`config.mk`:
```
export PLATFORM = ihp-sg13g2
export DESIGN_NAME = ps2_key_event_decoder_flat
export DESIGN_NICKNAME = d
export VERILOG_FILES = /design/src/rtl/ps2_key_event_decoder_if.sv /design/src/rtl/ps2_key_event_decoder.sv /design/src/flat_wrapper.sv
export SDC_FILE = /design/constraint.sdc
export NUM_CORES = 1
export LEC_CHECK = 0
export ABC_AREA = 0
export BUFFER_PORTS_ARGS = -buffer_cell sg13g2_buf_2
export CAP_MARGIN = 0
export CELL_PAD_IN_SITES_DETAIL_PLACEMENT = 1
export CELL_PAD_IN_SITES_GLOBAL_PLACEMENT = 2
export CORE_AREA = 18 18 143 170
export DETAILED_ROUTE_END_ITERATION = 16
export DIE_AREA = 0 0 161 188
export HOLD_SLACK_MARGIN = 0.05
export PLACE_DENSITY = 0.95
export SETUP_SLACK_MARGIN = 0.1
export SLEW_MARGIN = 25
export SYNTH_ARGS = -nofsm -noshare
export SYNTH_HDL_FRONTEND = slang
export SYNTH_SLANG_ARGS = --single-unit
```
`constraint.sdc`:
```
create_clock -name clk -period 2.6 [get_ports clk]
set_clock_uncertainty 0.05 [all_clocks]
set_input_delay 0.52 -clock clk [delete_from_list [all_inputs] [get_ports clk]]
set_output_delay 0.52 -clock clk [all_outputs]
set_load 0.01 [all_outputs]
```
`src/rtl/ps2_key_event_decoder_if.sv`:
```
// rtl/ps2_key_event_decoder_if.sv - key event read port between decoder and consumer
//   ev_valid   : head event present (FIFO non-empty)
//   ev_ready   : consumer accepts the head event
//   ev_code    : head event scancode without prefix
//   ev_ext     : head event carried the E0 prefix
//   ev_release : head event is a break (F0)
//   ev_count   : FIFO occupancy, 0..FIFO_DEPTH
interface ps2_key_event_decoder_if #(
    parameter int FIFO_DEPTH = 4
);
    localparam int CW = $clog2(FIFO_DEPTH) + 1;

    logic          ev_valid;
    logic          ev_ready;
    logic [7:0]    ev_code;
    logic          ev_ext;
    logic          ev_release;
    logic [CW-1:0] ev_count;

    modport master (
        output ev_valid, ev_code, ev_ext, ev_release, ev_count,
        input  ev_ready
    );

    modport slave (
        input  ev_valid, ev_code, ev_ext, ev_release, ev_count,
        output ev_ready
    );
endinterface

```
`src/rtl/ps2_key_event_decoder.sv`:
```
// rtl/ps2_key_event_decoder.sv - PS/2 Set-2 byte stream to buffered key events
//   clk, rstn   : system clock, asynchronous active-low reset
//   scancode    : byte from the PS/2 receiver (stable while keyPressed is settling)
//   keyPressed  : PS2Clk-domain strobe, one rising edge per byte
//   ev          : event read port (master side of ps2_key_event_decoder_if)
//   overflow    : sticky, an event was dropped because the FIFO was full
//   proto_err   : one-cycle pulse on a prefix violation or prefix timeout
module ps2_key_event_decoder #(
    parameter int FIFO_DEPTH      = 4,
    parameter int TIMEOUT_CYC     = 2000000,
    parameter int SUPPRESS_REPEAT = 1
) (
    input  logic                           clk,
    input  logic                           rstn,
    input  logic [7:0]                     scancode,
    input  logic                           keyPressed,
    ps2_key_event_decoder_if.master        ev,
    output logic                           overflow,
    output logic                           proto_err
);
    localparam int AW = $clog2(FIFO_DEPTH);
    localparam int CW = AW + 1;
    localparam int TW = $clog2(TIMEOUT_CYC + 1);
    localparam logic [TW-1:0] TO_LAST = TW'(TIMEOUT_CYC - 1);
    localparam logic [CW-1:0] FULL_CNT = CW'(FIFO_DEPTH);

    typedef enum logic [1:0] {S_IDLE, S_E0, S_F0, S_E0F0} state_t;

    logic [2:0]    ks;
    logic [1:0]    primed;
    logic          armed;
    logic          byte_stb;
    logic [7:0]    byte_q;
    logic          byte_v;
    state_t        state, nxt_state;
    logic [TW-1:0] tcnt;
    logic          emit, emit_rel, emit_ext, perr;
    logic          held_v, same_held, push, pop, full, do_push;
    logic [8:0]    held;
    logic [9:0]    mem [FIFO_DEPTH];
    logic [AW-1:0] wr_ptr, rd_ptr;
    logic [CW-1:0] count;
    logic [9:0]    head;

    // Sync flops reset to 0, so a keyPressed level still high at reset
    // release would look like a rising edge. The detector only arms once
    // ks[1] holds a genuine sample of a low keyPressed.
    always_ff @(posedge clk or negedge rstn) begin
        if (!rstn) begin
            ks     <= '0;
            primed <= '0;
            armed  <= 1'b0;
        end else begin
            ks     <= {ks[1:0], keyPressed};
            primed <= {primed[0], 1'b1};
            if (primed[1] && !ks[1])
                armed <= 1'b1;
        end
    end

    assign byte_stb = armed & ks[1] & ~ks[2];

    always_ff @(posedge clk or negedge rstn) begin
        if (!rstn) begin
            byte_q <= '0;
            byte_v <= 1'b0;
        end else begin
            byte_v <= byte_stb;
            if (byte_stb)
                byte_q <= scancode;
        end
    end

    always_comb begin
        nxt_state = state;
        emit      = 1'b0;
        emit_rel  = 1'b0;
        emit_ext  = 1'b0;
        perr      = 1'b0;
        if (byte_v) begin
            if (byte_q == 8'h00 || byte_q == 8'hFF) begin
                nxt_state = S_IDLE;
                perr      = (state != S_IDLE);
            end else begin
                case (state)
                    S_IDLE: begin
                        if (byte_q == 8'hE0)      nxt_state = S_E0;
                        else if (byte_q == 8'hF0) nxt_state = S_F0;
                        else                      emit = 1'b1;
                    end
                    S_E0: begin
                        if (byte_q == 8'hF0)      nxt_state = S_E0F0;
                        else if (byte_q != 8'hE0) begin
                            emit      = 1'b1;
                            emit_ext  = 1'b1;
                            nxt_state = S_IDLE;
                        end
                    end
                    S_F0, S_E0F0: begin
                        nxt_state = S_IDLE;
                        if (byte_q == 8'hE0 || byte_q == 8'hF0) begin
                            perr = 1'b1;
                        end else begin
                            emit     = 1'b1;
                            emit_rel = 1'b1;
                            emit_ext = (state == S_E0F0);
                        end
                    end
                    default: nxt_state = S_IDLE;
                endcase
            end
        end else if (state != S_IDLE && tcnt == TO_LAST) begin
            nxt_state = S_IDLE;
            perr      = 1'b1;
        end
    end

    assign same_held = held_v && (held == {emit_ext, byte_q});
    assign push      = emit && !((SUPPRESS_REPEAT != 0) && !emit_rel && same_held);
    assign pop       = ev.ev_valid && ev.ev_ready;
    assign full      = (count == FULL_CNT);
    assign do_push   = push && (!full || pop);

    always_ff @(posedge clk or negedge rstn) begin
        if (!rstn) begin
            state     <= S_IDLE;
            tcnt      <= '0;
            proto_err <= 1'b0;
            held      <= '0;
            held_v    <= 1'b0;
        end else begin
            state     <= nxt_state;
            proto_err <= perr;
            // Counter saturates at TO_LAST; the next byte always clears it.
            if (byte_stb)
                tcnt <= '0;
            else if (state != S_IDLE && tcnt != TO_LAST)
                tcnt <= tcnt + TW'(1);
            if (emit && SUPPRESS_REPEAT != 0) begin
                if (!emit_rel) begin
                    held   <= {emit_ext, byte_q};
                    held_v <= 1'b1;
                end else if (same_held) begin
                    held_v <= 1'b0;
                end
            end
        end
    end

    always_ff @(posedge clk) begin
        if (do_push)
            mem[wr_ptr] <= {emit_rel, emit_ext, byte_q};
    end

    always_ff @(posedge clk or negedge rstn) begin
        if (!rstn) begin
            wr_ptr   <= '0;
            rd_ptr   <= '0;
            count    <= '0;
            overflow <= 1'b0;
        end else begin
            if (do_push)
                wr_ptr <= wr_ptr + AW'(1);
            if (pop)
                rd_ptr <= rd_ptr + AW'(1);
            case ({do_push, pop})
                2'b10:   count <= count + CW'(1);
                2'b01:   count <= count - CW'(1);
                default: count <= count;
            endcase
            if (push && full && !pop)
                overflow <= 1'b1;
        end
    end

    // Memory is not reset, so the head is masked while the FIFO is empty.
    assign head          = mem[rd_ptr];
    assign ev.ev_valid   = (count != '0);
    assign ev.ev_count   = count;
    assign ev.ev_code    = ev.ev_valid ? head[7:0] : 8'h00;
    assign ev.ev_ext     = ev.ev_valid & head[8];
    assign ev.ev_release = ev.ev_valid & head[9];
endmodule

```
`src/flat_wrapper.sv`:
```
// flat-port wrapper written by rule: the top's interface ports become plain ports
module ps2_key_event_decoder_flat 
#(
    parameter int FIFO_DEPTH      = 4,
    parameter int TIMEOUT_CYC     = 2000000,
    parameter int SUPPRESS_REPEAT = 1
)
  (clk, rstn, scancode, keyPressed, overflow, proto_err, ev_ev_valid, ev_ev_code, ev_ev_ext, ev_ev_release, ev_ev_count, ev_ev_ready);
  ps2_key_event_decoder_if #(.FIFO_DEPTH(FIFO_DEPTH)) ev_i ();
  input  logic clk;
  input  logic rstn;
  input  logic [7:0] scancode;
  input  logic keyPressed;
  output logic overflow;
  output logic proto_err;
  output wire logic [$bits(ev_i.ev_valid)-1:0] ev_ev_valid;
  output wire logic [$bits(ev_i.ev_code)-1:0] ev_ev_code;
  output wire logic [$bits(ev_i.ev_ext)-1:0] ev_ev_ext;
  output wire logic [$bits(ev_i.ev_release)-1:0] ev_ev_release;
  output wire logic [$bits(ev_i.ev_count)-1:0] ev_ev_count;
  input wire logic [$bits(ev_i.ev_ready)-1:0] ev_ev_ready;
  assign ev_ev_valid = ev_i.ev_valid;
  assign ev_ev_code = ev_i.ev_code;
  assign ev_ev_ext = ev_i.ev_ext;
  assign ev_ev_release = ev_i.ev_release;
  assign ev_ev_count = ev_i.ev_count;
  assign ev_i.ev_ready = ev_ev_ready;
  ps2_key_event_decoder #(.FIFO_DEPTH(FIFO_DEPTH), .TIMEOUT_CYC(TIMEOUT_CYC), .SUPPRESS_REPEAT(SUPPRESS_REPEAT)) u_core (.clk(clk), .rstn(rstn), .scancode(scancode), .keyPressed(keyPressed), .ev(ev_i), .overflow(overflow), .proto_err(proto_err));
endmodule
```
`ihp-sg13g2_excerpts/config.mk`:
```
# From ihp-sg13g2/config.mk (excerpt)
# A value set with ?= is a default, which the design's own settings replace.
export DONT_USE_CELLS += \
sg13g2_lgcp_1 \
sg13g2_sighold \
sg13g2_slgcp_1 \
sg13g2_dfrbp_2
export MIN_ROUTING_LAYER    ?= Metal2
export MAX_ROUTING_LAYER    ?= Metal5
```
`ihp-sg13g2_excerpts/tech.lef`:
```
# From ihp-sg13g2/lef/sg13g2_tech.lef (excerpt)
LAYER Metal2
  TYPE ROUTING ;
  DIRECTION VERTICAL ;
  PITCH 0.48 ;
  WIDTH 0.20 ;
END Metal2
LAYER Metal3
  TYPE ROUTING ;
  DIRECTION HORIZONTAL ;
  PITCH 0.42 ;
  WIDTH 0.20 ;
END Metal3
LAYER Metal4
  TYPE ROUTING ;
  DIRECTION VERTICAL ;
  PITCH 0.48 ;
  WIDTH 0.20 ;
END Metal4
LAYER Metal5
  TYPE ROUTING ;
  DIRECTION HORIZONTAL ;
  PITCH 0.42 ;
  WIDTH 0.20 ;
END Metal5
# From ihp-sg13g2/lef/sg13g2_stdcell.lef (excerpt)
SITE CoreSite
  CLASS CORE ;
  SIZE 0.48 BY 3.78 ;
END CoreSite
```
`ihp-sg13g2_excerpts/setRC.tcl`:
```
# From ihp-sg13g2/setRC.tcl (excerpt)
# kohm/um and pF/um, for estimates until the routed wires are extracted.
set_layer_rc -layer Metal2 -resistance 2.53519E-03 -capacitance 1.69121E-04
set_layer_rc -layer Metal3 -resistance 1.54329E-03 -capacitance 1.82832E-04
set_layer_rc -layer Metal4 -resistance 6.31424E-04 -capacitance 1.66454E-04
set_layer_rc -layer Metal5 -resistance 6.84051E-04 -capacitance 8.57431E-05
set_wire_rc -signal -resistance 2.07259E-03 -capacitance 1.73072E-04
set_wire_rc -clock -resistance 2.48603E-03 -capacitance 1.44812E-04
```
`ihp-sg13g2_excerpts/cells.lib`:
```
/* Parts of the Liberty data used for synthesis and timing (excerpt, values as in the source).
   Cells: for some kinds of gate, the type with the most total area after synthesis (run 1). Some
   cells of the worst setup path after synthesis (run 1) are included. Some of that path's arcs have
   their delay table, with only the index points near the path's slews and loads. Of an arc's
   conditions, only those that set its delay on the path are kept. Everything else is left out. */
/* ihp-sg13g2/lib/sg13g2_stdcell_typ_1p20V_25C.lib */
library (sg13g2_stdcell_typ_1p20V_25C) {
  delay_model : table_lookup;
  capacitive_load_unit (1,pf);
  leakage_power_unit : "1pW";
  time_unit : "1ns";
  voltage_unit : "1V";
  nom_temperature : 25;
  nom_voltage : 1.2;
  operating_conditions (sg13g2_stdcell_typ_1p20V_25C) {
    process : 1;
    temperature : 25;
    voltage : 1.2;
  }
  lu_table_template (TIMING_DELAY_7x7ds1) {
    variable_1 : input_net_transition;
    variable_2 : total_output_net_capacitance;
  }
  cell (sg13g2_buf_1) {
    area : 7.2576;
    pin (X) {
      direction : "output";
      function : "A";
      timing () {
        related_pin : "A";
        timing_sense : positive_unate;
        timing_type : combinational;
        cell_rise (TIMING_DELAY_7x7ds1) {
          index_1 ("0.0186, 0.0966, 0.174");
          index_2 ("0.001, 0.0234, 0.039, 0.0648, 0.108");
          values ( \
            "0.0497009, 0.115315, 0.158891, 0.230819, 0.350969", \
            "0.0829743, 0.149228, 0.192875, 0.26469, 0.385024", \
            "0.103788, 0.170779, 0.214343, 0.286279, 0.406452" \
          );
        }
      }
    }
    pin (A) {
      direction : "input";
      capacitance : 0.00226339;
      rise_capacitance : 0.00229273;
      fall_capacitance : 0.00223405;
    }
  }
  cell (sg13g2_buf_8) {
    area : 23.5872;
    cell_leakage_power : 692.69;
    pin (X) {
      direction : "output";
      function : "A";
    }
    pin (A) {
      direction : "input";
      capacitance : 0.00856578;
      rise_capacitance : 0.00870885;
      fall_capacitance : 0.00842272;
    }
  }
  cell (sg13g2_dfrbpq_1) {
    area : 48.9888;
    cell_leakage_power : 510.516;
    pin (Q) {
      direction : "output";
      function : "IQ";
      timing () {
        related_pin : "CLK";
        timing_sense : non_unate;
        timing_type : rising_edge;
        cell_rise (TIMING_DELAY_7x7ds1) {
          index_1 ("0.0186, 0.0966, 0.174");
          index_2 ("0.001, 0.0234");
          values ( \
            "0.156312, 0.221556", \
            "0.193883, 0.259702", \
            "0.219552, 0.28525" \
          );
        }
      }
    }
    pin (CLK) {
      direction : "input";
      capacitance : 0.00276968;
      rise_capacitance : 0.00296935;
      fall_capacitance : 0.00253673;
    }
    pin (D) {
      direction : "input";
      capacitance : 0.00141962;
      rise_capacitance : 0.00140953;
      fall_capacitance : 0.00142972;
    }
    pin (RESET_B) {
      direction : "input";
      capacitance : 0.00508666;
      rise_capacitance : 0.00509659;
      fall_capacitance : 0.00507838;
    }
    ff (IQ,IQN) {
      clear : "RESET_B'";
      clocked_on : "CLK";
      next_state : "D";
    }
  }
  cell (sg13g2_mux2_1) {
    area : 18.144;
    cell_leakage_power : 246.339;
    pin (X) {
      direction : "output";
      function : "(!S*A0)+(S*A1)";
    }
    pin (A0) {
      direction : "input";
      capacitance : 0.00278055;
      rise_capacitance : 0.00282301;
      fall_capacitance : 0.00273808;
    }
    pin (A1) {
      direction : "input";
      capacitance : 0.00288461;
      rise_capacitance : 0.0029269;
      fall_capacitance : 0.00284232;
    }
    pin (S) {
      direction : "input";
      capacitance : 0.00505031;
      rise_capacitance : 0.00509659;
      fall_capacitance : 0.00500403;
    }
  }
  cell (sg13g2_mux4_1) {
    area : 38.1024;
    pin (X) {
      direction : "output";
      function : "(A0*(!S0*!S1))+(A1*(S0*!S1))+(A2*(!S0*S1))+(A3*(S0*S1))";
      timing () {
        related_pin : "S0";
        timing_sense : negative_unate;
        timing_type : combinational;
        when : "(A2 * !A3 * S1)";
        cell_fall (TIMING_DELAY_7x7ds1) {
          index_1 ("0.3294, 0.6408, 1.263");
          index_2 ("0.001, 0.0234");
          values ( \
            "0.296848, 0.377372", \
            "0.352369, 0.433161", \
            "0.432988, 0.514317" \
          );
        }
      }
    }
    pin (A0) {
      direction : "input";
      capacitance : 0.0027824;
      rise_capacitance : 0.00282588;
      fall_capacitance : 0.00273892;
    }
    pin (A1) {
      direction : "input";
      capacitance : 0.00275974;
      rise_capacitance : 0.00280055;
      fall_capacitance : 0.00271894;
    }
    pin (A2) {
      direction : "input";
      capacitance : 0.00278105;
      rise_capacitance : 0.0028228;
      fall_capacitance : 0.0027393;
    }
    pin (A3) {
      direction : "input";
      capacitance : 0.00284281;
      rise_capacitance : 0.00288339;
      fall_capacitance : 0.00280222;
    }
    pin (S0) {
      direction : "input";
      capacitance : 0.00824878;
      rise_capacitance : 0.00983066;
      fall_capacitance : 0.0066669;
    }
    pin (S1) {
      direction : "input";
      capacitance : 0.00501805;
      rise_capacitance : 0.0050733;
      fall_capacitance : 0.0049628;
    }
  }
  cell (sg13g2_nor2b_1) {
    area : 9.072;
    pin (Y) {
      direction : "output";
      function : "!(A+!B_N)";
      timing () {
        related_pin : "B_N";
        timing_sense : positive_unate;
        timing_type : combinational;
        cell_fall (TIMING_DELAY_7x7ds1) {
          index_1 ("0.0186, 0.0966");
          index_2 ("0.001, 0.0234, 0.039");
          values ( \
            "0.0589287, 0.112919, 0.147915", \
            "0.0923238, 0.147495, 0.182569" \
          );
        }
      }
    }
    pin (A) {
      direction : "input";
      capacitance : 0.00292348;
      rise_capacitance : 0.00299738;
      fall_capacitance : 0.00284958;
    }
    pin (B_N) {
      direction : "input";
      capacitance : 0.00226593;
      rise_capacitance : 0.00229613;
      fall_capacitance : 0.00223574;
    }
  }
  cell (sg13g2_xnor2_1) {
    area : 14.5152;
    cell_leakage_power : 194.767;
    pin (Y) {
      direction : "output";
      function : "!(A^B)";
    }
    pin (A) {
      direction : "input";
      capacitance : 0.00562179;
      rise_capacitance : 0.00565498;
      fall_capacitance : 0.0055886;
    }
    pin (B) {
      direction : "input";
      capacitance : 0.00508831;
      rise_capacitance : 0.00510961;
      fall_capacitance : 0.00506701;
    }
  }
}
```
# --- After elaboration in Yosys (flattened, before gate mapping) ---
# Memory sizes are Yosys's and may differ from the RTL's.
# Index checks and enable logic that the tools add are counted.
totals:
  elab_cells: 107
  in_bits: 12
  mem_bits_rw: 40
  register_bits: 57
  memories: 1
op_classes:
  addsub: 5
  reduce_logical: 29
  mux: 36
  n_eq_ne: 16
  n_bitwise: 6
mem_list:
  columns: ["name", "words", "width", "read_ports", "rd_ports_with_merged_regs", "write_ports", "line_no", "text"]
  rows:
  - ["u_core.mem", 4, 10, 1, 0, 1, "ps2_key_event_decoder.sv:40", "logic [9:0] mem [FIFO_DEPTH];"]
ops:
  columns: ["operator", "count"]
  rows:
  - ["$mux W21", 2]
  - ["$eq A8 B8 Y1 const B", 3]
  - ["$mux W1", 22]
  - ["$add A21 B1 Y21 const B", 1]
  - ["$eq A21 B21 Y1 const B", 1]
  - ["$ne A21 B21 Y1 const B", 1]
  - ["$mux W2", 7]
  - ["$logic_and A1 B1 Y1", 10]
  - ["$ne A5 B5 Y1 const B", 2]
  - ["$eq A9 B9 Y1", 1]
  - ["$logic_not A8 Y1", 1]
  - ["$mux W8", 1]
  - ["$ne A8 B8 Y1 const B", 1]
  - ["$reduce_bool A2 Y1", 4]
  - ["$eq A2 B2 Y1 const B", 3]
  - ["$pmux W2 S3", 1]
  - ["$pmux W3 S2", 1]
  - ["$logic_not A1 Y1", 5]
  - ["$add A2 B1 Y2 const B", 2]
  - ["$and A1 B1 Y1", 4]
  - ["$eq A2 B1 Y1 const B", 2]
  - ["$reduce_and A2 Y1", 2]
  - ["$add A3 B1 Y3 const B", 1]
  - ["$eq A3 B3 Y1 const B", 1]
  - ["10 further kinds", 13]

# --- Longest topological paths before layout ---
# Gate-level depths: netlist (run 1).
logic_depth:
  ltp_word: 14
  ltp_mapped: 9
  mapped_depth_nobuf: 6

# --- Worst setup path after synthesis (run 1) ---
# Ideal clock, no wire load.
synth_timing:
  path_type: "flip-flop to output port"
  from: "register u_core.rd_ptr[0]"
  to: "output ev_ev_code[0]"
  arrival_time_ns: 0.990
  path_stages_with_launch: 5
  setup_slack_ns: 1.040
  cell_sequence: "dfrbpq_1 buf_1 buf_1 mux4_1 nor2b_1"
synth_between:
  elab_chain_cells: 2
synth_rtl:
  columns: ["element", "line_no", "text"]
  rows:
  - ["start, declared", "ps2_key_event_decoder.sv:41", "logic [AW-1:0] wr_ptr, rd_ptr;"]
  - ["start signal, assigned", "ps2_key_event_decoder.sv:165", "rd_ptr <= rd_ptr + AW'(1);"]
  - ["$mem_v2 Z4 W10", null, null]
  - ["$mux W8", "ps2_key_event_decoder.sv:180", "assign ev.ev_code = ev.ev_valid ? head[7:0] : 8'h00;"]
  - ["end, declared", "flat_wrapper.sv:17", "output wire logic [$bits(ev_i.ev_code)-1:0] ev_ev_code;"]
# Every way passes these cells.

# --- Final worst setup path (run 1) ---
layout_timing:
  from: "register u_core.byte_q[5]"
  to: "memory u_core.mem[1][2]"
layout_between:
  elab_chain_cells: 14
  word_cells_on_any_way: 31
  classes_between: "eq/ne (5); mux (17); reduce/logical (9)"
layout_rtl:
  columns: ["element", "line_no", "text"]
  rows:
  - ["start, declared", "ps2_key_event_decoder.sv:33", "logic [7:0] byte_q;"]
  - ["start signal, assigned", "ps2_key_event_decoder.sv:70", "byte_q <= scancode;"]
  - ["$ne A8 B8 Y1 (tied with other cells)", "ps2_key_event_decoder.sv:93", "else if (byte_q != 8'hE0) begin"]
  - ["$mux W1 / $logic_or A1 B1 Y1 (equally long branches)", "ps2_key_event_decoder.sv:93, ps2_key_event_decoder.sv:101", null]
  - ["$mux W1, on equally long branches", "ps2_key_event_decoder.sv:92, ps2_key_event_decoder.sv:101", null]
  - ["$pmux W1 S2", "ps2_key_event_decoder.sv:85", "case (state)"]
  - ["$mux W1", "ps2_key_event_decoder.sv:81", "if (byte_q == 8'h00 || byte_q == 8'hFF) begin"]
  - ["$mux W1", "ps2_key_event_decoder.sv:80", "if (byte_v) begin"]
  - ["$eq A9 B9 Y1", "ps2_key_event_decoder.sv:118", "assign same_held = held_v && (held == {emit_ext, byte_q});"]
  - ["$logic_and A1 B1 Y1", "ps2_key_event_decoder.sv:118", null]
  - ["$logic_and A1 B1 Y1", "ps2_key_event_decoder.sv:119", "assign push = emit && !((SUPPRESS_REPEAT != 0) && !emit_rel && same_held);"]
  - ["$logic_not A1 Y1", "ps2_key_event_decoder.sv:119", null]
  - ["$logic_and A1 B1 Y1 *", "ps2_key_event_decoder.sv:119", null]
  - ["$logic_and A1 B1 Y1 *", "ps2_key_event_decoder.sv:122", "assign do_push = push && (!full || pop);"]
  - ["$mux W1 *", "ps2_key_event_decoder.sv:151", "if (do_push)"]
  - ["$mux W1 (implied by the code) *", "ps2_key_event_decoder.sv:152", "mem[wr_ptr] <= {emit_rel, emit_ext, byte_q};"]
  - ["end, declared", "ps2_key_event_decoder.sv:40", null]
# Mark *: on every way between the ends. The rest lies on a longest branch, timed or not.

# --- The excerpt's cells in the synthesized netlist (run 1) ---
synth_cell_usage:
  columns: ["cell", "count", "total_area_um2"]
  rows:
  - ["dfrbpq_1", 97, 4751.9]
  - ["mux2_1", 56, 1016.1]
  - ["mux4_1", 10, 381.0]
  - ["xnor2_1", 26, 377.4]
  - ["buf_8", 10, 235.9]
  - ["nor2b_1", 16, 145.2]
  - ["buf_1", 12, 87.1]
  - ["types not in the excerpt (31)", 160, 1729.0]
  - ["all cells", 387, 8723.6]

# --- Cell delays on the worst setup path before layout (run 1) ---
# Ideal clock, no wire load.
synth_launch:
  path_type: "flip-flop to output port"
  launch_clk_at_ns: 0.0000
synth_arcs:
  columns: ["cell", "pins", "edge_in_out", "input_transition_ns", "fanout", "load_pF", "cell_delay_ns", "out_arrival_ns"]
  rows:
  - ["dfrbpq_1", "CLK -> Q", "rise -> rise", 0.0000, 1, 0.0023, 0.1511, 0.1511]
  - ["buf_1", "A -> X", "rise -> rise", 0.0221, 3, 0.0220, 0.1126, 0.2637]
  - ["buf_1", "A -> X", "rise -> rise", 0.0979, 10, 0.0874, 0.3280, 0.5918]
  - ["mux4_1", "S0 -> X", "rise -> fall", 0.3621, 1, 0.0022, 0.3071, 0.8989]
  - ["nor2b_1", "B_N -> Y", "fall -> fall", 0.0431, 1, 0.0100, 0.0912, 0.9901]
synth_path_end:
  arrival_time_ns: 0.9901
  required_time_ns: 2.0300
  setup_slack_ns: 1.0399

==> results of run 1 <==
==> registers in the layout, summed over array words and instances, names as in the netlist <==
name                cells
u_core.proto_err        1
u_core.ev.ev_count      3
u_core.primed           2
u_core.held_v           1
u_core.wr_ptr           2
u_core.state            2
u_core.mem             40
u_core.byte_q           8
u_core.overflow         1
u_core.armed            1
u_core.held             9
u_core.tcnt            21
u_core.rd_ptr           2
u_core.byte_v           1
u_core.ks               3
==> layout by cell type, fill, tap and decap left out, types with 2 or more instances in the layout <==
cell,count
and2_1,3
buf_1,27
nor2_2,2
a221oi_1,2
nand2_1,14
xnor2_1,26
o21ai_1,6
or2_1,3
nand3_1,7
tiehi,41
buf_2,31
nand2b_1,4
nand3b_1,2
and4_1,4
nand4_1,5
dfrbpq_1,97
a21oi_1,3
nor4_2,2
mux2_1,56
nor3_1,14
a21o_1,4
xor2_1,6
buf_16,16
mux4_1,10
a22oi_1,2
nor2b_1,16
inv_1,27
nor2_1,32
or4_1,3
nor4_1,8
nor3_2,6
==> layer usage <==
metal   vias to the layer above  routed length, um  GRT usage, %
Metal2                     1363               8210          17.5
Metal4                        0                165             0
Metal3                       17               5160          9.00
Metal1                     1570                  -             -
Metal5                        -                  0             0
==> layout make-up <==
| cell class | instances | area, sq um | share of cell area, % |
|---|---|---|---|
| sequential | 97 | 4750 | 48.9 |
| multi-input combinational | 244 | 3290 | 33.9 |
| clock buffer | 17 | 749 | 7.71 |
| timing repair buffer | 58 | 477 | 4.91 |
| tie | 41 | 298 | 3.06 |
| clock inverter | 15 | 81.6 | 0.840 |
| inverter | 13 | 72.6 | 0.747 |
==> power by group through the flow <==
stage / logic (W) / clock network (W) / registers (W)
2_1_floorplan: 0.000885 / 0 / 0.00264
6_report: 0.00101 / 0.00140 / 0.00270
3_3_place_gp: 0.000991 / 0 / 0.00271
3_5_place_dp: 0.00102 / 0 / 0.00273
4_1_cts: 0.00103 / 0.00142 / 0.00271
5_1_grt: 0.00110 / 0.00148 / 0.00274
==> metrics by stage <==
step                setup slack [ns]  total power (W)  area, sq um  utilization (%)  hold WS [ns]
floorplan                       1.04          0.00352         9010                -         0.134
global placement               0.557          0.00370         8890             48.5         0.134
detailed placement             0.485          0.00374         8890             48.5         0.136
CTS                            0.468          0.00516         9720             53.0         0.145
global route                   0.282          0.00532         9720             53.0         0.147
finish                         0.447          0.00511         9720             53.0         0.143
==> cell families after synthesis <==
group	count (synthesis)
simple gates	128
flops	97
mux	67
buf+inv	45
xor+xnor	32
compound gates	17
other cells	1
==> worst register-to-register path, stage delays in order (launching register included) <==
cell and delay [ns]:
dfrbpq_1 0.23, buf_1 0.17, nor4_1 0.10, a221oi_1 0.22, or2_2 0.15, nand3_1 0.29, nor3_2 0.32, buf_1 0.28
mux2_1 0.21
==> worst max-delay path by stage <==
| stage | startpoint | slack, ns | cells after the start | endpoint |
|---|---|---|---|---|
| global placement | u_core.byte_q[0] | 0.56 | 8 | u_core.mem[1][9] |
| finish | u_core.byte_q[5] | 0.45 | 8 | u_core.mem[1][2] |
| detailed placement | u_core.byte_q[3] | 0.48 | 8 | u_core.mem[1][2] |
| floorplan | u_core.rd_ptr[0] | 1.04 | 4 | ev_ev_code[0] |
| global route | u_core.byte_q[0] | 0.28 | 8 | u_core.mem[1][9] |
| CTS | u_core.byte_q[5] | 0.47 | 8 | u_core.mem[1][2] |
==> summary.md, run 1 <==
| Metric | Value |
|---|---|
| Hold WC Path Type | flop to flop |
| Final RePlAce weighted congestion | 0.453 |
| Number of max-cap violations | 0 |
| CTS tree | done |
| Fmax | 0.465 GHz |
| Largest cells by area after synthesis | dfrbpq_1, mux2_1, mux4_1, xnor2_1, buf_8 |
| Clock Path Buffers | 2 |
| Largest net degree at the start of global routing | 17 |
| Worst path arrival time | 2.28 ns |
| Net Sw Frac | 20.4% |
| Post-Synthesis Cells | 387 |
| Area fraction in compound gates after synthesis | 2.10% |
| Post-CTS Resized | 0 |
| Root cell of the clock tree | buf_8 |
| Top delay family on crit path | simple AND/OR/NAND/NOR gates |
| Final HPWL DP | 10,100 um |
| Post-synthesis sequential area ratio | 54.5% |
| Largest family of logic cells by synthesized area | multiplexers |
| Clock Latency Late Sink | 0.29 ns |
| Clock slew at reported path FFs | 0.03 ns |
| Synthesized flop and latch total | 97 |
| Die Span Y | 188 um |
| Max-fanout violation count | 1 |
| Worst hold path depth | 0 |
| Seq pwr share | 52.9% |
| Leakage Power | 556 nW |
| Setup TNS | 0 ns |
| Synth Area per Inst | 22.5 sq um |
| Boundary pin count | 28 |
| ANT cells | 0 |
| Reg2Reg Setup Slack | 0.45 ns |
| DRT iter0 DRCs | 109 |
| Clock share of power | 27.3% |
| Vias in the first global route | 3,230 |
| # H-tree levels | 4 |
| Period minus WS final | 2.15 ns |
| Initial antenna violation count | 0 |
| Worst slew pin tran | 0.558 ns |
| Post-CTS Hold Fix Bufs | 0 |
| Total die area | 30,300 sq um |
| FILL cells | 1,126 |
| Grt total ovfl | 0 |
| Core Rows | 39 |
| Failing checks | max-fanout violations |
| Crit path cell chain | buf_1, nor4_1, a221oi_1, or2_2, nand3_1, nor3_2, buf_1, mux2_1 |
| IO Port Bufs | 27 |
| Initial Utilization | 47.6% |
| Xor/xnor share of the synthesized area | 5.32% |
| Non-Filler Instances | 485 |
| DRT antenna net count | 0 |
| Worst vdd ir | 0.00610 V |
| Most frequent cell after synthesis | dfrbpq_1 |
| Clock sinks | 97 |
| Max-slew headroom | 77.8% |
| Largest stage delay on the critical path | 0.32 ns |
| Layout cell share with drive strength beyond 1 | 12.8% |
| Most used cell, CP | buf_1 |
| P_sw | 0.00104 W |
| Drt total wl | 13,500 um |
| CP startpoint kind | flop |
| Gate power share | 19.7% |
| Hold Vio Cnt, Final | 0 |
| Post-synthesis simple-gate area fraction | 14.1% |
| Worst path bufs/invs | 2 |
| FF-to-FF Start | u_core.byte_q[5] |
| Synth top cells by count | dfrbpq_1, mux2_1, nor2_1 |
| Well tap count | 0 |
| Die W | 161 um |
| Setup CP Type | flop to flop |
| First-pass GRT wire length | 22,100 um |
| # DRC | 0 |
| Number of setup buffers added after CTS | 0 |
| TritonCTS Buffers | 17 |
| Final setup viols | 0 |
| Min-delay src | u_core.primed[0] |
| Internal | 0.00406 W |
| PD cells | 526 nW/um^2 |
| Total core area | 18,300 sq um |
| Highest-delay cell along the critical path | nor3_2 |
| FF-to-FF path depth | 8 |
| Via count | 2,950 |
| Post-synthesis cell type count | 38 |
| Status | finished with violations |
| Unrepaired setup endpoints after global routing | no |
| Mux cell area share after synthesis | 16.2% |
| Main synth FF type | dfrbpq_1 |
| Pre-antenna DRT Iters | 4 |
| Final Cycle Share | 82.8% |
| Critical path required time | 2.72 ns |
| WHS Endpoint | u_core.primed[1] |
| FF-to-FF End | u_core.mem[1][2] |
| Critical path capture point type | flop |
| Area grow syn2layout | 11.4% |
| Area leader, netlist | dfrbpq_1 |
| Post-synthesis cell area | 8720 sq um |
| Top cell type's share of synthesized area | 54.5% |
| Placed insts | 453 |
| WL per Instance | 27.9 um |
| Max Slew Vio Count | 0 |
| Yosys warnings | 1 |
| Final #Nets | 484 |
| Number of vias per cell | 6.08 |
| GR Util All Layers | 6.38% |
| Crit Path Max Fanout | 7 |
Note: power is estimated with default switching activity, not from simulation.
==> inputs of run 2 (changes only) <==
- CORE_AREA: 18 18 143 170 -> 18 18 154 184
- DIE_AREA: 0 0 161 188 -> 0 0 172 202
- PLACE_DENSITY: 0.95 -> 0.85
- clock period: 2.6 -> 1.74 ns (I/O delays scaled with it)
==> run 2 against run 1 <==
  * The flow still finishes with violations (max-fanout violations)
  * Sequential share of layout area fell by 1.6 points
  * Largest cell class unchanged
  * Clock power rose by 49%
  * Register-to-register slack got worse by 0.25 ns
  * Global-route usage fell by 0.68 points
  * Sequential power rose by 51%
  * Core utilization fell by 7.3 points
  * Total power rose by 52%
  * Final area rose by 3.5%
  * Highest routed layer unchanged
  * Clock-buffer cell count did not move
==> summary.md, run 2 (synthesis gave the netlist of run 1 again) <==
| Metric | Value |
|---|---|
| Crit path from | u_core.byte_q[1] |
| Metal2 wire length | 8620 um (+5.0%) |
| CP startpoint kind | flop |
| CTS tree | done |
| Worst Hold Slack | 0.0831 ns (-0.0600 ns) |
| Clock sinks | 97 (unchanged) |
| Metal4 WL | 99 um (-40%) |
| Failing checks | max-fanout violations |
| Final #Nets | 516 (+6.6%) |
| Grt total ovfl | 0 (unchanged) |
| Final Util | 45.8% (-7.3 points) |
| Unrepaired setup endpoints after global routing | no |
| Initial antenna violation count | 0 (unchanged) |
| DRT iter0 DRCs | 119 (+9.2%) |
| Die W | 172 um (+6.8%) |
| Total core area | 22,000 sq um (+20%) |
| Setup TNS | 0 ns (unchanged) |
| Biggest regs | u_core.mem x40, u_core.tcnt x21, u_core.held x9 |
| # H-tree levels | 4 (unchanged) |
| First-pass GRT wire length | 22,400 um (+1.5%) |
| Max Slew Vio Count | 0 (unchanged) |
| Clock slew at reported path FFs | 0.03 ns (about the same) |
| IO Port Bufs | 27 (unchanged) |
| Hold WC Path Type | primary input to flop |
| Initial Utilization | 39.7% (-7.9 points) |
| Boundary pin count | 28 (unchanged) |
| Status | finished with violations |
| Pre-antenna DRT Iters | 4 (unchanged) |
| Layout cell share with drive strength beyond 1 | 14.5% (+1.7 points) |
| Worst vdd ir | 0.0204 V (+230%) |
| WL per Instance | 27.4 um (-1.8%) |
| Crit path cell chain | and4_1, a221oi_1, or2_2, nand3_1, buf_1, nor3_2, buf_1, mux2_1 |
| Leakage Power | 766 nW (+38%) |
| DP Worst Slack | 0.0414 ns (-0.444 ns) |
| DRT antenna net count | 0 (unchanged) |
| Drt total wl | 14,200 um (+4.7%) |
| Vias in the first global route | 3,326 (+3.0%) |
| Final RePlAce weighted congestion | 0.454 (+0.22%) |
| TritonCTS Buffers | 17 (unchanged) |
| DP Area | 9110 sq um (+2.4%) |
| Number of vias per cell | 5.85 (-3.7%) |
| ANT cells | 0 (unchanged) |
| Worst slew pin tran | 0.334 ns (-0.224 ns) |
| Commonest cells after routing, fill and taps aside | dfrbpq_1, mux2_1, buf_1 |
| Hold Vio Cnt, Final | 0 (unchanged) |
| Post-route cell area | 10,100 sq um (+3.5%) |
| Final Cycle Share | 88.7% (+5.9 points) |
| FF-to-FF Start | u_core.byte_q[1] |
| Final HPWL DP | 10,700 um (+6.1%) |
| Final setup viols | 0 (unchanged) |
| Fmax | 0.648 GHz (+39%) |
| Largest stage delay on the critical path | 0.22 ns (-0.10 ns) |
| Crit Path Max Fanout | 5 (-2) |
| Max reg flops | 40 (unchanged) |
| Die Span Y | 202 um (+7.4%) |
| Clock Latency Late Sink | 0.30 ns (about the same) |
| Largest register by flop count | u_core.mem |
| Most used cell, CP | buf_1 |
| Via count | 3,027 (+2.6%) |
| Root cell of the clock tree | buf_8 |
| # DRC | 0 (unchanged) |
| Final worst slack | 0.196 ns (-0.251 ns) |
| PD cells | 771 nW/um^2 (+47%) |
| GR Util All Layers | 5.70% (-0.68 points) |
| Max-fanout violation count | 1 (unchanged) |
| Period minus WS final | 1.54 ns (-0.609 ns) |
| Metal3 routed WL | 5450 um (+5.6%) |
| Min-delay src | keyPressed |
| Number of max-cap violations | 0 (unchanged) |
| Area grow syn2layout | 15.4% |
| Setup CP Type | flop to flop |
| Highest-delay cell along the critical path | dfrbpq_1 |
| Worst path bufs/invs | 2 (unchanged) |
| Critical path required time | 1.87 ns (-0.85 ns) |
| Most common cell after layout, fill and taps aside | dfrbpq_1 |
| Top delay family on crit path | simple AND/OR/NAND/NOR gates |
| Max-slew headroom | 86.7% (+8.9 points) |
| Critical path capture point type | flop |
| Clock Path Buffers | 2 (unchanged) |
| Largest net degree at the start of global routing | 17 (unchanged) |
| Total die area | 34,700 sq um (+15%) |
| Core Rows | 43 (+10%) |
| Well tap count | 0 (unchanged) |
| Worst path arrival time | 1.67 ns (-0.61 ns) |
==> run 2: cell type report <==
| type | count | area [sq um] |
|---|---|---|
| fillers | 1405 | 11900 |
| flip-flops and latches | 97 | 4760 |
| multi-input cells | 244 | 3300 |
| repair buffers | 90 | 811 |
| inverters | 13 | 72.6 |
| clock buffers | 17 | 749 |
| clock inverters | 15 | 81.6 |
| tie cells | 41 | 298 |
==> run 2: worst paths after layout <==
kind | to | slack, ns | cells past startpoint
max in group asynchronous | u_core.held[6] | 0.92 | 3
setup reg to reg | u_core.mem[0][1] | 0.20 | 8
hold / removal | u_core.ks[0] | 0.08 | 1
hold reg to reg | u_core.primed[1] | 0.14 | 0
setup / recovery | u_core.mem[0][1] | 0.20 | 8
min in group asynchronous | u_core.tcnt[8] | 0.23 | 1
==> run 2: timing repair <==
item | in CTS | in global routing
endpoints found under the setup margin | 32 | 37
setup buffers | 6 | 4
resized for setup | 2 | 6
pin swaps | 4 | 5
hold buffers | 0 | 0
endpoints found under the hold margin | 0 | 0
==> run 2: power breakdown <==
| group | switching, W | internal (W) | total [W] |
|---|---|---|---|
| logic | 0.000609 | 0.000996 | 0.00160 |
| clock network | 0.000684 | 0.00140 | 0.00209 |
| registers | 0.000302 | 0.00377 | 0.00407 |
==> run 2: stage by stage <==
stage,total power [W],cells
floorplan,0.00526,427
global placement,0.00562,475
detailed placement,0.00569,475
CTS,0.00781,513
global route,0.00809,517
finish,0.00776,517
==> run 2: per-layer routing <==
layer / track usage [%] / share of wire (%) / up-vias
Metal1: - / - / 1632
Metal2: 15.2 / 61 / 1371
Metal3: 8.21 / 38 / 24
Metal4: 0 / 0.70 / 0
Metal5: 0 / 0 / -
==> inputs of run 3 (changes only) <==
- BUFFER_PORTS_ARGS: -buffer_cell sg13g2_buf_2 -> default
- CORE_AREA: 18 18 154 184 -> 18 18 151 180
- DIE_AREA: 0 0 172 202 -> 0 0 169 198
- DONT_BUFFER_PORTS: default -> 1
- PLACE_DENSITY: 0.85 -> 0.86
==> run 3 against run 2 <==
  * The flow still finishes with violations (max-fanout violations)
  * Sequential power barely moved
  * Sequential share of layout area grew 1.8 points
  * Final cell count fell by 8.9%
  * Global-route usage hardly changed
  * Critical path type unchanged
  * Largest power group unchanged
==> summary.md, run 3 (synthesis gave the netlist of run 1 again) <==
| Metric | Value |
|---|---|
| Status | finished with violations |
| Failing checks | max-fanout violations |
| Drt total wl | 13,600 um (-3.7%) |
| Worst path arrival time | 1.70 ns (+0.03 ns) |
| Clock share of power | 27.7% (+0.8 points) |
| Clock Path Buffers | 2 (unchanged) |
| Hold WC Path Type | primary input to asynchronous set/reset pin |
| Seq pwr share | 53.7% (+1.3 points) |
| WL per Instance | 29.0 um (+5.7%) |
| CP startpoint kind | flop |
| Period minus WS final | 1.58 ns (+0.0317 ns) |
| Largest net degree at the start of global routing | 58 (+41) |
| Critical path required time | 1.87 ns (about the same) |
| FILL cells | 1,335 (-5.0%) |
| FF-to-FF End | u_core.mem[2][3] |
| Final Cycle Share | 90.6% (+1.8 points) |
| Worst vdd ir | 0.0195 V (-4.2%) |
| Internal | 0.00603 W (-2.2%) |
| Setup TNS | 0 ns (unchanged) |
| Metal3 routed WL | 5110 um (-6.3%) |
| Boundary pin count | 28 (unchanged) |
| Vias in the first global route | 3,094 (-7.0%) |
| Commonest cells after routing, fill and taps aside | dfrbpq_1, mux2_1, tiehi |
| Max-slew headroom | 86.2% (-0.45 points) |
| Number of vias per cell | 6.19 (+5.7%) |
| Area grow syn2layout | 11.1% |
| Root cell of the clock tree | buf_8 |
| Max-fanout violation count | 1 (unchanged) |
| Biggest regs | u_core.mem x40, u_core.tcnt x21, u_core.held x9 |
| Reg2Reg Setup Slack | 0.16 ns (-0.03 ns) |
| Setup CP Type | flop to flop |
| Gate power share | 18.6% (-2.1 points) |
| FF-to-FF Start | u_core.byte_q[3] |
| P_sw | 0.00154 W (-3.5%) |
| Max reg flops | 40 (unchanged) |
| # H-tree levels | 4 (unchanged) |
| Grt total ovfl | 0 (unchanged) |
| Total die area | 33,500 sq um (-3.7%) |
| PD cells | 781 nW/um^2 (+1.3%) |
| GR Util All Layers | 5.72% (+0.027 points) |
| Final HPWL DP | 9800 um (-8.3%) |
| Layout cell share with drive strength beyond 1 | 9.98% (-4.5 points) |
| ANT cells | 0 (unchanged) |
| Worst slew pin tran | 0.345 ns (+0.0113 ns) |
| DRT antenna net count | 0 (unchanged) |
| Critical path capture point type | flop |
| Largest register by flop count | u_core.mem |
| Number of max-cap violations | 0 (unchanged) |
| First-pass GRT wire length | 21,400 um (-4.5%) |
| IO Port Bufs | 0 (-100%) |
| Hold Vio Cnt, Final | 0 (unchanged) |
| Most common cell after layout, fill and taps aside | dfrbpq_1 |
| Clock Latency Late Sink | 0.30 ns (about the same) |
| Well tap count | 0 (unchanged) |
| DRT iter0 DRCs | 118 (-0.84%) |
| Pre-antenna DRT Iters | 4 (unchanged) |
| Die W | 169 um (-1.7%) |
| Metal2 wire length | 8350 um (-3.1%) |
| Unrepaired setup endpoints after global routing | no |
| Multi-input combinational cell area | 3300 sq um (about the same) |
| CTS tree | done |
| Initial Utilization | 41.5% (+1.8 points) |
| Net Sw Frac | 20.3% (-0.22 points) |
| Max Slew Vio Count | 0 (unchanged) |
| Leakage Power | 728 nW (-4.9%) |
| Die Span Y | 198 um (-2.0%) |
| Metal4 WL | 186 um (+88%) |
| Initial antenna violation count | 0 (unchanged) |
| Final #Nets | 470 (-8.9%) |
| Via count | 2,915 (-3.7%) |
| Total core area | 21,000 sq um (-4.4%) |
| # DRC | 0 (unchanged) |
| Register Area | 4760 sq um (unchanged) |
| Clock slew at reported path FFs | 0.03 ns (about the same) |
| Final RePlAce weighted congestion | 0.453 (-0.15%) |
| Final Util | 46.1% (+0.32 points) |
| Final setup viols | 0 (unchanged) |
| Fmax | 0.635 GHz (-2.0%) |
| Crit Path Max Fanout | 7 (+2) |
| Clock sinks | 97 (unchanged) |
| FF-to-FF path depth | 8 (unchanged) |
| TritonCTS Buffers | 17 (unchanged) |
| Core Rows | 42 (-2.3%) |
## run 3: cell types whose count changed in the layout (fill, tap and decap cells not counted), sizes merged
cell	change
buf	-47
dlygate4sd3	+1
## run 3: critical path, cell delays in order (launching register included)
cell,delay (ns)
dfrbpq_1,0.24
and4_1,0.12
a221oi_1,0.17
or2_2,0.13
nand3_1,0.17
buf_4,0.14
nor3_2,0.15
buf_1,0.13
mux2_1,0.16
## run 3: power by group through the flow
stage	clock network, W	logic (W)	registers, W
floorplan	0	0.00132	0.00394
global placement	0	0.00136	0.00408
detailed placement	0	0.00139	0.00410
CTS	0.00213	0.00142	0.00408
global route	0.00222	0.00153	0.00413
finish	0.00210	0.00141	0.00407
## run 3: how the worst max path moves through the flow
| stage | startpoint | slack [ns] | cells past startpoint | endpoint |
|---|---|---|---|---|
| after CTS | u_core.byte_q[4] | 0.1 | 7 | u_core.mem[2][7] |
| after global routing | u_core.byte_q[6] | 0.06 | 8 | u_core.mem[2][1] |
| after detailed placement | u_core.byte_q[4] | 0.02 | 7 | u_core.mem[3][9] |
| after global placement | u_core.byte_q[4] | 0.06 | 7 | u_core.mem[3][7] |
| after floorplan | u_core.byte_q[1] | 0.32 | 9 | u_core.mem[1][7] |
| final | u_core.byte_q[3] | 0.16 | 8 | u_core.mem[2][3] |
## run 3: stage by stage
| stage | power, W | std cells | area [sq um] | worst slack, ns | hold slack (ns) |
|---|---|---|---|---|---|
| final | 0.00757 | 471 | 9690 | 0.164 | 0.107 |
| after global routing | 0.00788 | 471 | 9690 | 0.0644 | 0.104 |
| after CTS | 0.00763 | 463 | 9610 | 0.0963 | 0.112 |
| after detailed placement | 0.00549 | 427 | 8730 | 0.0242 | 0.138 |
| after global placement | 0.00544 | 427 | 8730 | 0.0643 | 0.134 |
| after floorplan | 0.00526 | 427 | 9010 | 0.322 | 0.134 |
## run 3: timing repair
| action | in CTS | in global routing |
|---|---|---|
| hold endpoints to repair | 1 | 0 |
| hold buffers | 1 | 0 |
| setup buffers | 3 | 8 |
| gates resized for setup | 1 | 4 |
| endpoints found under the setup margin | 26 | 45 |
| pin swaps | 3 | 5 |
## run 3: layout make-up
| type | instances | area share [%] |
|---|---|---|
| Sequential cell | 97 | 49.1 |
| Tie cell | 41 | 3.07 |
| Clock inverter | 15 | 0.843 |
| Timing Repair Buffer | 44 | 4.47 |
| Inverter | 13 | 0.749 |
| Multi-Input combinational cell | 244 | 34.1 |
| Clock buffer | 17 | 7.73 |
## run 3: per-layer routing
metal | up-vias | track usage (%) | part of all wire, %
Metal5 | - | 0 | 0
Metal4 | 0 | 0 | 1.4
Metal2 | 1336 | 16.3 | 61
Metal3 | 38 | 7.65 | 37
Metal1 | 1541 | - | -
